===== src/rtl/fft_pkg.sv =====
// ---------------------------------------------------------------------------
// fft_pkg
// Shared types and constants for the 32-point radix-2 FFT control path.
//   seq_state_e : sequencer FSM encoding (2 bits)
//   CNT_W       : width of the butterfly index for the default transform size
//   STAGE_W     : width of the stage index (enough for up to 8 stages)
// ---------------------------------------------------------------------------
package fft_pkg;

  localparam int NUMSTAGES_DEF = 5;
  localparam int CNT_W         = NUMSTAGES_DEF - 2;
  localparam int STAGE_W       = 3;
  localparam int LAT_W         = 3;

  typedef enum logic [1:0] {
    ST_IDLE  = 2'd0,
    ST_RUN   = 2'd1,
    ST_DRAIN = 2'd2,
    ST_DONE  = 2'd3
  } seq_state_e;

  // Preload value for the drain down-counter; it terminates at zero, so a
  // drain of L cycles starts from L-1.
  function automatic logic [LAT_W-1:0] drain_preload(input int latency);
    if (latency > 0) begin
      return LAT_W'(latency - 1);
    end
    return '0;
  endfunction

endpackage


===== src/rtl/fft_delay_line.sv =====
// ---------------------------------------------------------------------------
// fft_delay_line
// Fixed-depth shift register used to align the write-side address/enable
// bundle with the butterfly pipeline. DEPTH = 0 degenerates to a wire.
//   clk    : clock, rising edge
//   rst    : asynchronous active-high reset, clears every stage
//   data_i : bundle entering the pipeline
//   data_o : bundle delayed by DEPTH cycles
// ---------------------------------------------------------------------------
module fft_delay_line #(
  parameter int WIDTH = 1,
  parameter int DEPTH = 1
) (
  input  logic             clk,
  input  logic             rst,
  input  logic [WIDTH-1:0] data_i,
  output logic [WIDTH-1:0] data_o
);

  if (DEPTH == 0) begin : g_bypass
    assign data_o = data_i;
  end else begin : g_pipe
    logic [WIDTH-1:0] pipe_q [DEPTH];

    always_ff @(posedge clk or posedge rst) begin
      if (rst) begin
        for (int i = 0; i < DEPTH; i++) begin
          pipe_q[i] <= '0;
        end
      end else begin
        pipe_q[0] <= data_i;
        for (int i = 1; i < DEPTH; i++) begin
          pipe_q[i] <= pipe_q[i-1];
        end
      end
    end

    assign data_o = pipe_q[DEPTH-1];
  end

endmodule


===== src/rtl/fft_sequencer.sv =====
// ---------------------------------------------------------------------------
// fft_sequencer
// Walks every butterfly stage of the FFT core. Issues the read-side
// {counter, stage} pair, a write-side copy delayed by the butterfly latency,
// and drains the pipeline between stages so a stage never reads a bank entry
// the previous stage has not yet written.
//
// Ports
//   clk          : clock, rising edge
//   rst          : asynchronous active-high reset (aborts a transform)
//   start        : begin a transform, only honoured in IDLE
//   hold         : stall read issue while in RUN
//   busy         : high in RUN and DRAIN
//   done         : one-cycle pulse after the last write of the last stage
//   counter_r    : read-side butterfly index (qualify with rd_en)
//   stage_num_r  : read-side stage index (qualify with rd_en)
//   rd_en        : read addresses valid this cycle
//   wr_counter   : counter_r delayed by BFLY_LATENCY
//   wr_stage     : stage_num_r delayed by BFLY_LATENCY
//   wr_en        : rd_en delayed by BFLY_LATENCY
//
// state | meaning
// IDLE  | waiting for start
// RUN   | issuing reads, counter advances on every non-hold cycle
// DRAIN | no reads, waiting BFLY_LATENCY cycles for writes to land
// DONE  | done pulse, back to IDLE next cycle
// ---------------------------------------------------------------------------
module fft_sequencer
  import fft_pkg::*;
#(
  parameter int NUMSTAGES    = NUMSTAGES_DEF,
  parameter int BFLY_LATENCY = 2
) (
  input  logic                 clk,
  input  logic                 rst,
  input  logic                 start,
  input  logic                 hold,
  output logic                 busy,
  output logic                 done,
  output logic [NUMSTAGES-3:0] counter_r,
  output logic [STAGE_W-1:0]   stage_num_r,
  output logic                 rd_en,
  output logic [NUMSTAGES-3:0] wr_counter,
  output logic [STAGE_W-1:0]   wr_stage,
  output logic                 wr_en
);

  localparam int                 CW         = NUMSTAGES - 2;
  localparam int                 WR_W       = 1 + CW + STAGE_W;
  localparam logic [CW-1:0]      CNT_LAST   = '1;
  localparam logic [STAGE_W-1:0] STAGE_LAST = STAGE_W'(NUMSTAGES - 1);
  localparam logic [LAT_W-1:0]   DRAIN_INIT = drain_preload(BFLY_LATENCY);
  localparam bit                 HAS_DRAIN  = (BFLY_LATENCY > 0);

  seq_state_e         state_q;
  logic [CW-1:0]      cnt_q;
  logic [CW-1:0]      cnt_d;
  logic [STAGE_W-1:0] stage_q;
  logic [STAGE_W-1:0] stage_d;
  logic [LAT_W-1:0]   drain_q;
  logic               busy_q;
  logic               done_q;
  logic               issue;

  logic [WR_W-1:0]    rd_bundle;
  logic [WR_W-1:0]    wr_bundle;

  assign cnt_d   = cnt_q + 1'b1;
  assign stage_d = stage_q + 1'b1;

  // Read issue follows hold in the same cycle, so a stalled cycle costs
  // exactly one cycle and the frozen counter is what gets issued afterwards.
  assign issue = (state_q == ST_RUN) && !hold;

  always_ff @(posedge clk or posedge rst) begin
    if (rst) begin
      state_q <= ST_IDLE;
      cnt_q   <= '0;
      stage_q <= '0;
      drain_q <= '0;
      busy_q  <= 1'b0;
      done_q  <= 1'b0;
    end else begin
      done_q <= 1'b0;
      case (state_q)
        ST_IDLE: begin
          if (start) begin
            state_q <= ST_RUN;
            cnt_q   <= '0;
            stage_q <= '0;
            busy_q  <= 1'b1;
          end
        end

        ST_RUN: begin
          if (!hold) begin
            cnt_q <= cnt_d;
            if (cnt_q == CNT_LAST) begin
              if (HAS_DRAIN) begin
                state_q <= ST_DRAIN;
                drain_q <= DRAIN_INIT;
              end else if (stage_q == STAGE_LAST) begin
                state_q <= ST_DONE;
                busy_q  <= 1'b0;
                done_q  <= 1'b1;
              end else begin
                // Zero latency: next stage reads straight after this one.
                stage_q <= stage_d;
              end
            end
          end
        end

        ST_DRAIN: begin
          if (drain_q == '0) begin
            if (stage_q == STAGE_LAST) begin
              state_q <= ST_DONE;
              busy_q  <= 1'b0;
              done_q  <= 1'b1;
            end else begin
              state_q <= ST_RUN;
              stage_q <= stage_d;
            end
          end else begin
            drain_q <= drain_q - 1'b1;
          end
        end

        ST_DONE: begin
          state_q <= ST_IDLE;
        end

        default: begin
          state_q <= ST_IDLE;
        end
      endcase
    end
  end

  assign busy        = busy_q;
  assign done        = done_q;
  assign counter_r   = cnt_q;
  assign stage_num_r = stage_q;
  assign rd_en       = issue;

  // The whole bundle is delayed, not just the enable, so the write address
  // always matches the read that produced the data.
  assign rd_bundle = {issue, cnt_q, stage_q};

  fft_delay_line #(
    .WIDTH (WR_W),
    .DEPTH (BFLY_LATENCY)
  ) u_wr_delay (
    .clk    (clk),
    .rst    (rst),
    .data_i (rd_bundle),
    .data_o (wr_bundle)
  );

  assign wr_en      = wr_bundle[WR_W-1];
  assign wr_counter = wr_bundle[WR_W-2 -: CW];
  assign wr_stage   = wr_bundle[STAGE_W-1:0];

endmodule


===== config.mk =====
export PLATFORM = ihp-sg13g2
export DESIGN_NAME = fft_sequencer
export DESIGN_NICKNAME = d
export VERILOG_FILES = /design/src/rtl/fft_pkg.sv /design/src/rtl/fft_delay_line.sv /design/src/rtl/fft_sequencer.sv
export SDC_FILE = /design/constraint.sdc
export NUM_CORES = 1
export LEC_CHECK = 0
export ABC_CLOCK_PERIOD_IN_PS = 800
export BUFFER_PORTS_ARGS = -buffer_cell sg13g2_buf_2
export CAP_MARGIN = 10
export CORE_MARGIN = 20
export CORE_UTILIZATION = 45
export DETAILED_ROUTE_END_ITERATION = 8
export GPL_ROUTABILITY_DRIVEN = 1
export HOLD_SLACK_MARGIN = 0.02
export PLACE_DENSITY = 0.71
export SETUP_SLACK_MARGIN = 0.3
export SLEW_MARGIN = 20
export SYNTH_ARGS = -nofsm -noshare
export SYNTH_HDL_FRONTEND = slang
export SYNTH_SLANG_ARGS = --single-unit
export TNS_END_PERCENT = 1

===== constraint.sdc =====
create_clock -name clk -period 0.8 [get_ports clk]
set_input_delay 0.12 -clock clk [delete_from_list [all_inputs] [get_ports clk]]
set_output_delay 0.12 -clock clk [all_outputs]
set_load 0.02 [all_outputs]

---- Word level (Yosys, flattened, before mapping) ----
Index checks and enable logic that the tools add are counted.
word-level totals
  bits in registers ....................... 27
  input bits .............................. 4
  output and inout bits ................... 16
  word-level logic and storage cells ...... 58
cells by class
  add/sub/neg operators ................... 3
  eq/ne operators ......................... 12
  mux-type cells .......................... 23
  reduce and logical (&&, ||, !) cells .... 12
operator list
  operator                                             number
  two-way mux 3 bit                                    7
  one-hot mux 3 bit (2 select lines)                   3
  AND reduction 4 bit                                  4
  != test 2 bit, second input constant                 6
  two-way mux 2 bit                                    5
  one-hot mux 2 bit (4 select lines)                   1
  adder 3 x 1 -> 3 bit, second input constant          2
  equality test 3 bit, second input constant           2
  two-way mux 1 bit                                    6
  nonzero test 2 bit                                   3
  equality test 2 bit, second input constant           2
  logical NOT 3 bit                                    1
  AND reduction 3 bit                                  1
  subtractor 3 x 1 -> 3 bit, second input constant     1
  equality test 2 x 1 -> 1 bit, second input constant  1
  logical NOT 2 bit                                    1
  != test 2 x 1 -> 1 bit, second input constant        1
  one-hot mux 1 bit (2 select lines)                   1
  logical AND 1 bit                                    1
  logical NOT 1 bit                                    1

---- Longest topological paths before layout ----
Gate-level depths: netlist (run 1).
  depth after elaboration ................. 4
  gate-level depth with buffers ........... 4

---- By module ----
Synthesis (run 1) repeated with hierarchy kept, for this count alone.
unflattened totals
  cells, all modules ...................... 106
  area total of the unflattened synthesis .. 2052.0 um^2
by module, submodules not included
  module          times used  cells an instance  area an instance (um^2)  seq. area each (um^2)
  fft_sequencer   1           84                 1308.1                   636.9
  fft_delay_line  1           22                 743.9                    685.8

---- Worst setup path after synthesis (run 1) ----
Ideal clock, no wire load.
  path type ............................... register to register
  start point ............................. register cnt_q[0], in the netlist counter_r[0]
  end point ............................... register cnt_q[1], in the netlist counter_r[1]
  arrival ................................. 0.649 ns
  path slack .............................. 0.024 ns
  cell stages (with the launch flop) ...... 4
  buffers on the path ..................... 0
  path through ............................ dfrbpq_1 > nor2b_1 > mux2_1 > o21ai_1
on the way
  cells in the longest elaborated chain, start to end .. 3
RTL lines
  what                                RTL line             RTL
  start: declaration                  fft_sequencer.sv:56  logic [CW-1:0] cnt_q;
  start signal: assignment            fft_sequencer.sv:97  cnt_q <= cnt_d;
  adder 3 x 1 -> 3 bit                fft_sequencer.sv:68  assign cnt_d = cnt_q + 1'b1;
  two-way mux 3 bit                   fft_sequencer.sv:96  if (!hold) begin
  one-hot mux 3 bit (2 select lines)  fft_sequencer.sv:85  case (state_q)
Every way passes these cells. The select of a mux whose other input is x is not followed.
A chain may end at the register's enable or synchronous reset.

---- Final worst setup path (run 1) ----
  start point ............................. register state_q[1]
  end point ............................... output port rd_en
on the way
  cells in the longest elaborated chain, start to end .. 2
RTL lines
  what                          RTL line              RTL
  start: declaration            fft_sequencer.sv:55   seq_state_e state_q;
  start signal: assignment      fft_sequencer.sv:77   state_q <= ST_IDLE;
  start signal: assignment      fft_sequencer.sv:88   state_q <= ST_RUN;
  start signal: assignment      fft_sequencer.sv:100  state_q <= ST_DRAIN;
  equality test 2 x 1 -> 1 bit  fft_sequencer.sv:73   assign issue = (state_q == ST_RUN) && !hold;
  logical AND 1 bit             fft_sequencer.sv:73
  end: declaration              fft_sequencer.sv:42   output logic rd_en,
Every way passes these cells.

==> results of run 1 <==
-- flip-flops by register name (all words and copies together) (netlist names) --
name / count
done: 1
counter_r: 3
u_wr_delay.data_o: 7
stage_num_r: 3
drain_q: 3
state_q: 2
busy: 1
u_wr_delay.g_pipe.pipe_q: 7
-- worst min-delay path by stage --
stage	startpoint	endpoint	depth (start not counted)
finish	hold	u_wr_delay.g_pipe.pipe_q[13]	3
global route	rst	u_wr_delay.g_pipe.pipe_q[13]	2
CTS	hold	u_wr_delay.g_pipe.pipe_q[13]	3
detailed placement	u_wr_delay.g_pipe.pipe_q[13]	u_wr_delay.data_o[6]	0
global placement	u_wr_delay.g_pipe.pipe_q[13]	u_wr_delay.data_o[6]	0
floorplan	u_wr_delay.g_pipe.pipe_q[7]	u_wr_delay.data_o[0]	0
-- kinds of logic after synthesis --
family	count (synthesis)
buffers and inverters	15
flip-flops	27
AO/OA/AOI/OAI	17
multiplexers	3
AND/OR/NAND/NOR	41
-- synthesized netlist by cell type --
| master | number | area, um2 |
|---|---|---|
| nor4_2 | 1 | 21.77 |
| inv_1 | 7 | 38.10 |
| a21o_1 | 1 | 12.70 |
| mux2_1 | 3 | 54.43 |
| a21oi_1 | 3 | 27.22 |
| or3_2 | 1 | 14.52 |
| and2_1 | 2 | 18.14 |
| nor2_1 | 8 | 58.06 |
| nand3_1 | 5 | 45.36 |
| nor2b_2 | 1 | 12.70 |
| nor3_1 | 2 | 18.14 |
| o21ai_1 | 12 | 108.9 |
| and3_1 | 1 | 12.70 |
| nand2b_1 | 4 | 36.29 |
| a22oi_1 | 1 | 10.85 |
| buf_8 | 2 | 47.17 |
| nor2b_1 | 4 | 36.29 |
| nand2_1 | 3 | 21.77 |
| buf_1 | 6 | 43.55 |
| dfrbpq_1 | 27 | 1323 |
| nand3b_1 | 1 | 12.70 |
| nand4_1 | 6 | 65.32 |
| or2_1 | 1 | 9.072 |
| nor4_1 | 1 | 10.89 |
-- what timing repair did --
action	CTS	global route
gates cloned	0	0
setup buffers	8	0
resized for setup	21	14
setup endpoints to repair	31	32
pin swaps	8	8
-- through the flow --
step	cells	hold slack (ns)	setup TNS [ns]	total power, mW	worst slack (ns)
5_1_grt	144	0.1406	-0.4866	4.369	-0.08969
4_1_cts	144	0.1286	-0.08583	4.052	-0.04657
6_report	144	0.1428	-0.08607	4.203	-0.04056
3_5_place_dp	128	0.1842	0	3.265	0.03090
2_1_floorplan	103	0.1836	0	2.994	0.1014
3_3_place_gp	128	0.1840	0	3.226	0.05348
-- layer usage --
layer	track usage [%]	vias to the layer above
Metal5	0	-
Metal4	0	2
Metal3	6.380	39
Metal2	14.31	416
Metal1	-	453
-- worst max-delay path, stage by stage, from the launching register on --
cell and delay (ns):
dfrbpq_2 0.22, nand2b_1 0.11, nor2_2 0.09, buf_8 0.10
-- final cells by class --
type	count	share of cell area, %
inverter	7	1.463
clock buffer	7	2.194
sequential	27	49.53
multi-input combinational	61	23.47
timing repair buffer	41	23.14
clock inverter	1	0.1995
-- power by group --
| group | internal [mW] | switching [mW] | total (mW) |
|---|---|---|---|
| combinational | 0.739 | 0.524 | 1.26 |
| clock | 0.158 | 0.281 | 0.439 |
| sequential | 2.32 | 0.183 | 2.50 |
| total | 3.22 | 0.987 | 4.20 |
-- cells in the final DEF (no fill, tap or decap) --
master,Yosys,routed
nand3b_1,1,1
mux2_1,3,3
nand2_1,3,3
dfrbpq_2,0,16
buf_16,0,1
or2_1,1,1
a22oi_1,1,1
or3_2,1,1
nor3_2,0,1
buf_1,6,15
and3_1,1,1
dfrbpq_1,27,11
nor4_2,1,2
nor2_2,0,1
nor3_1,2,1
nor2_1,8,7
o21ai_1,12,12
nor2b_2,1,4
buf_8,2,17
nor2b_1,4,1
nand3_1,5,5
a21o_1,1,1
nand4_1,6,6
a21oi_1,3,3
and2_1,2,2
buf_2,0,15
inv_2,0,1
inv_1,7,7
nand2b_1,4,4
==> impl_results.md, run 1 <==
* CTS HTree Levels at 2
* Sink Count at 27
* Layout Skew at 0.01199 ns
* Drt drc at 0
* Port buffer count at 19
* Post-synthesis compound-gate area fraction at 7.752%
* Max-fanout violation count at 0
* WL Metal2 at 2.212 mm
* Die Area at about 12000 um2
* Row Count at 17
* Metal3 WL at 1.415 mm
* Maximum achievable frequency at 1.190 GHz
* Post-synth cell types at 24
* Clock-pin slew on the worst setup and hold paths at 0.08 ns
* Worst slew pin tran at around 0.19 ns
* Final setup fails at 3
* Final Util at between 60% and 70%
* Failing checks: negative setup slack
* FF/Latch Area at 1352 um2
* Post-layout minimum cycle time at 0.8406 ns
* WL final at ~3.9 mm
* Simple-gate share of the synthesized area at 19.12%
* Post-synthesis sequential area ratio at between 60% and 70%
* CP Class: reg -> out
* Initial antenna violation count at 0
* Global route overflow at 0
* Nets@finish at approximately 150
* 1st-iter DRT viols at between 70 and 80
* CP endpoint kind: primary output
* Startpoint types: register
* Worst setup path startpoint: state_q[1]
* Syn Nets at between 100 and 150
* R2R cell count at 5
* Hpwl dp at 2.666 mm
* Rel. slew slack at 92.50%
* Hold buffer count at CTS at 0
* LEAKAGE at roughly 120 nW
* Mux share of post-synthesis cell area at under 10%
* FF-to-FF Start: state_q[1]
* FF+latch count, synth at 27
* Tap cells at 0
* I/O pins at 20
* Final Cell Area at 2729 um2
* WL Metal4 at roughly 220 um
* Capture point of the critical path: rd_en
* First-pass GRT wire length at between 5 and 6 mm
* Hold Path Class: in -> reg
* Combinational family with the most area after synthesis: simple AND/OR/NAND/NOR gates
* Die Ht at 107.7 um
* Layout area overhead at 32.51%
* Maxcap violations at 0
* Vias in the first global route at between 800 and 900
* Highest routed layer: Metal5
* Placed cell area at around 2300 um2
* Crit path max fanout at 3
* Fill cells at a little over 200
* Multi-input logic area at between 600 and 700 um2
* GRT Total Usage at around 4.9%
* Crit path DAT at 0.72 ns
* RR Endpoint: counter_r[1]
* Detailed-route via count at between 900 and 1000
* Die width at roughly 110 um
* Pwr per Cell Area at ~1500 nW/um2
* CTS buffer count at 5
* Tcrit/Tclk final at 105.1%
* Cells after synthesis at 103
* Diodes inserted at 0
* Post-DR wirelength/cell at roughly 27 um
* Post-synthesis xor/xnor area fraction at 0%
* CORE AREA at 4318 um2
* Cell Area, Synth at between 2000 and 2500 um2
* Initial Util at between 40% and 50%
* Status: finished with violations
* Fin. Hold Viols at 0
* Largest net degree at the start of global routing at 9
* Peak VDD IR at approximately 0.008 V
* Pins Over Slew Limit at 0
* Avg Cell Area, Syn at between 15 and 20 um2
* CTS tree: built
* Number of routed nets with antenna violations at 0
* Initial DRT Pass Iterations at 4
* RSZ-0062 raised after global routing: yes
* Clk buf depth at 2
* Worst setup margin at -0.04056 ns
* Root Buffer: buf_2
* Via density at between 6 and 7
* Share of cells above drive strength 1 at 40.97%
* Ys Warns at 1
* Skew-Pair Late Insertion Delay at 0.21 ns
* Worst Path Required at just under 0.7 ns
* Final GP Congestion at roughly 0.45
* Reg2reg setup slack at -0.04 ns
(Power assumes the default switching activity.)
==> inputs of run 2 (changes only) <==
SETUP_SLACK_MARGIN = 0.4   (was 0.3)
==> run 2 against run 1 <==
The flow still finishes with violations (negative setup slack). Critical endpoint is now counter_r[1]. Die area stayed put. Register-to-register slack about the same. Global-route usage is the same. Largest cell class unchanged. Highest routed layer unchanged. Sequential power hardly changed. Clock skew about the same. Sequential share of layout area hardly changed.
==> impl_results.md, run 2 (synthesized netlist as in run 1, its figures left out) <==
* Number of routed nets with antenna violations at 0 (unchanged)
* Post-DR wirelength/cell at 26.82 um (unchanged)
* Setup_tns at -0.08555 ns (was -0.08607 ns)
* Hold depth at 3 (unchanged)
* WL Metal4 at 219 um (unchanged)
* Status: finished with violations (unchanged)
* Vias in the first global route at 871 (unchanged)
* LEAKAGE at 123.2 nW (was 123.1 nW)
* Initial Util at 47.69% (unchanged)
* Detailed-route via count at 911 (was 910)
* WL final at 3.862 mm (unchanged)
* GRT Total Usage at 4.912% (unchanged)
* Reg2reg setup slack at -0.04 ns (about the same)
* Crit-path slowest cell: dfrbpq_2 (unchanged)
* R2R cell count at 5 (unchanged)
* Worst slew pin tran at 0.1880 ns (unchanged)
* Maximum achievable frequency at 1.190 GHz (about the same)
* Fill cells at 204 (was 205)
* Die width at 107.7 um (unchanged)
* Pins Over Slew Limit at 0 (unchanged)
* Post-layout minimum cycle time at 0.8402 ns (was 0.8406 ns)
* Crit path DAT at 0.92 ns (was 0.72 ns)
* Crit path max fanout at 6 (was 3)
* Worst setup margin at -0.04021 ns (was -0.04056 ns)
* Maxcap violations at 0 (unchanged)
* Most frequent cells in the layout: buf_8 (17), dfrbpq_2 (16), buf_2 (16) (was buf_8 (17), dfrbpq_2 (16), buf_2 (15), buf_1 (15), o21ai_1 (12))
* Global route overflow at 0 (unchanged)
* Row Count at 17 (unchanged)
* Via density at 6.326 (was 6.319)
* CORE AREA at 4318 um2 (unchanged)
* Placed cell area at 2295 um2 (unchanged)
* Hold Path Class: in -> reg (unchanged)
* FF-to-FF Start: state_q[1] (unchanged)
* Initial antenna violation count at 0 (unchanged)
* Layout Skew at 0.01202 ns (was 0.01199 ns)
* WL Metal2 at 2.210 mm (was 2.212 mm)
* Port buffer count at 19 (unchanged)
* CP Class: reg -> reg (was reg -> out)
* Metal3 WL at 1.417 mm (was 1.415 mm)
* First-pass GRT wire length at 5.896 mm (unchanged)
* Crit-path leading delay family: flip-flops (unchanged)
* Worst hold start: hold (unchanged)
* Sink Count at 27 (unchanged)
* CTS HTree Levels at 2 (unchanged)
* Max-fanout violation count at 0 (unchanged)
* Stages on the worst setup path at 5 (was 3)
* WP buf/inv at 2 (was 1)
* 1st-iter DRT viols at 78 (unchanged)
* Share of cells above drive strength 1 at 41.67% (was 40.97%)
* I/O pins at 20 (unchanged)
* Hpwl dp at 2.666 mm (unchanged)
* Clk buf depth at 2 (unchanged)
* Tap cells at 0 (unchanged)
* Rel. slew slack at 92.50% (unchanged)
* Largest net degree at the start of global routing at 9 (unchanged)
* Layout area overhead at 32.60% (was 32.51%)
* Tcrit/Tclk final at 105.0% (was 105.1%)
* Commonest non-fill, non-tap cell in the layout: buf_8 (unchanged)
* Worst Path Required at 0.88 ns (was 0.68 ns)
* Startpoint types: register (unchanged)
* Initial DRT Pass Iterations at 4 (unchanged)
* CTS tree: built (unchanged)
* Root Buffer: buf_2 (unchanged)
* Final setup fails at 3 (unchanged)
* Drt drc at 0 (unchanged)
* Clock-pin slew on the worst setup and hold paths at 0.08 ns (about the same)
* Fin. Hold Viols at 0 (unchanged)
* Final GP Congestion at 0.4531 (unchanged)
* CP Cell Sequence: buf_2, buf_1, or2_1, mux2_1, o21ai_1 (was nand2b_1, nor2_2, buf_8)
* Pwr per Cell Area at 1539 nW/um2 (was 1540 nW/um2)
* CP endpoint kind: register (was primary output)
* Skew-Pair Late Insertion Delay at 0.21 ns (about the same)
* CTS buffer count at 5 (unchanged)
* Final Cell Area at 2731 um2 (was 2729 um2)
* Hold endpoint: u_wr_delay.g_pipe.pipe_q[13] (unchanged)
* Peak VDD IR at 0.007904 V (about the same)
* Failing checks: negative setup slack (unchanged)
* Die Area at 11590 um2 (unchanged)
* Hold Slack at 0.1434 ns (was 0.1428 ns)
* RSZ-0062 raised after global routing: yes (unchanged)
* CP peak stage delay at 0.22 ns (about the same)
* RR Endpoint: counter_r[1] (unchanged)
* Die Ht at 107.7 um (unchanged)
* Diodes inserted at 0 (unchanged)
* Nets@finish at 147 (unchanged)
run 2: final cells by class:
| cell class | count | area [um2] | share of cell area [%] |
|---|---|---|---|
| clock buffer | 7 | 59.88 | 2.193 |
| clock inverter | 1 | 5.443 | 0.1993 |
| timing repair buffer | 41 | 633.2 | 23.19 |
| sequential | 27 | 1352 | 49.50 |
| multi-input combinational | 61 | 640.5 | 23.46 |
| inverter | 7 | 39.92 | 1.462 |
run 2: through the flow:
stage / instances / power, mW / setup WS, ns / utilization, %
after floorplan: 103 / 2.994 / 0.1014 / -
after global placement: 128 / 3.226 / 0.05348 / 53.15
after detailed placement: 128 / 3.265 / 0.03090 / 53.15
after CTS: 144 / 4.052 / -0.04657 / 61.22
after global routing: 144 / 4.370 / -0.08969 / 63.24
final: 144 / 4.203 / -0.04021 / 63.24
run 2: tightest hold or removal path, delay by kind of cell:
family	cells	cell delay (ns)
buffers and inverters	2	0.16
and+or+nand+nor	1	0.05
run 2: power breakdown:
part	internal, mW	switching [mW]
clock network	0.158	0.281
logic	0.740	0.524
registers	2.32	0.183
run 2: worst max path at each step:
stage	startpoint	to
after floorplan	counter_r[0]	counter_r[1]
after global placement	drain_q[2]	stage_num_r[2]
after detailed placement	state_q[1]	stage_num_r[1]
after CTS	state_q[1]	rd_en
after global routing	state_q[1]	rd_en
final	state_q[1]	counter_r[1]
run 2: routing by layer:
metal	global-route usage, %	part of all wire [%]	vias to the layer above
Metal4	0	5.7	2
Metal1	-	-	453
Metal3	6.380	37	39
Metal2	14.31	57	417
Metal5	0	0.39	-
run 2: what timing repair did:
action,4_1_cts,5_1_grt
setup buffers,8,0
pin swaps,8,8
hold buffers,0,0
cloned,0,0
endpoints found under the setup margin,35,41
gates resized for setup,21,15
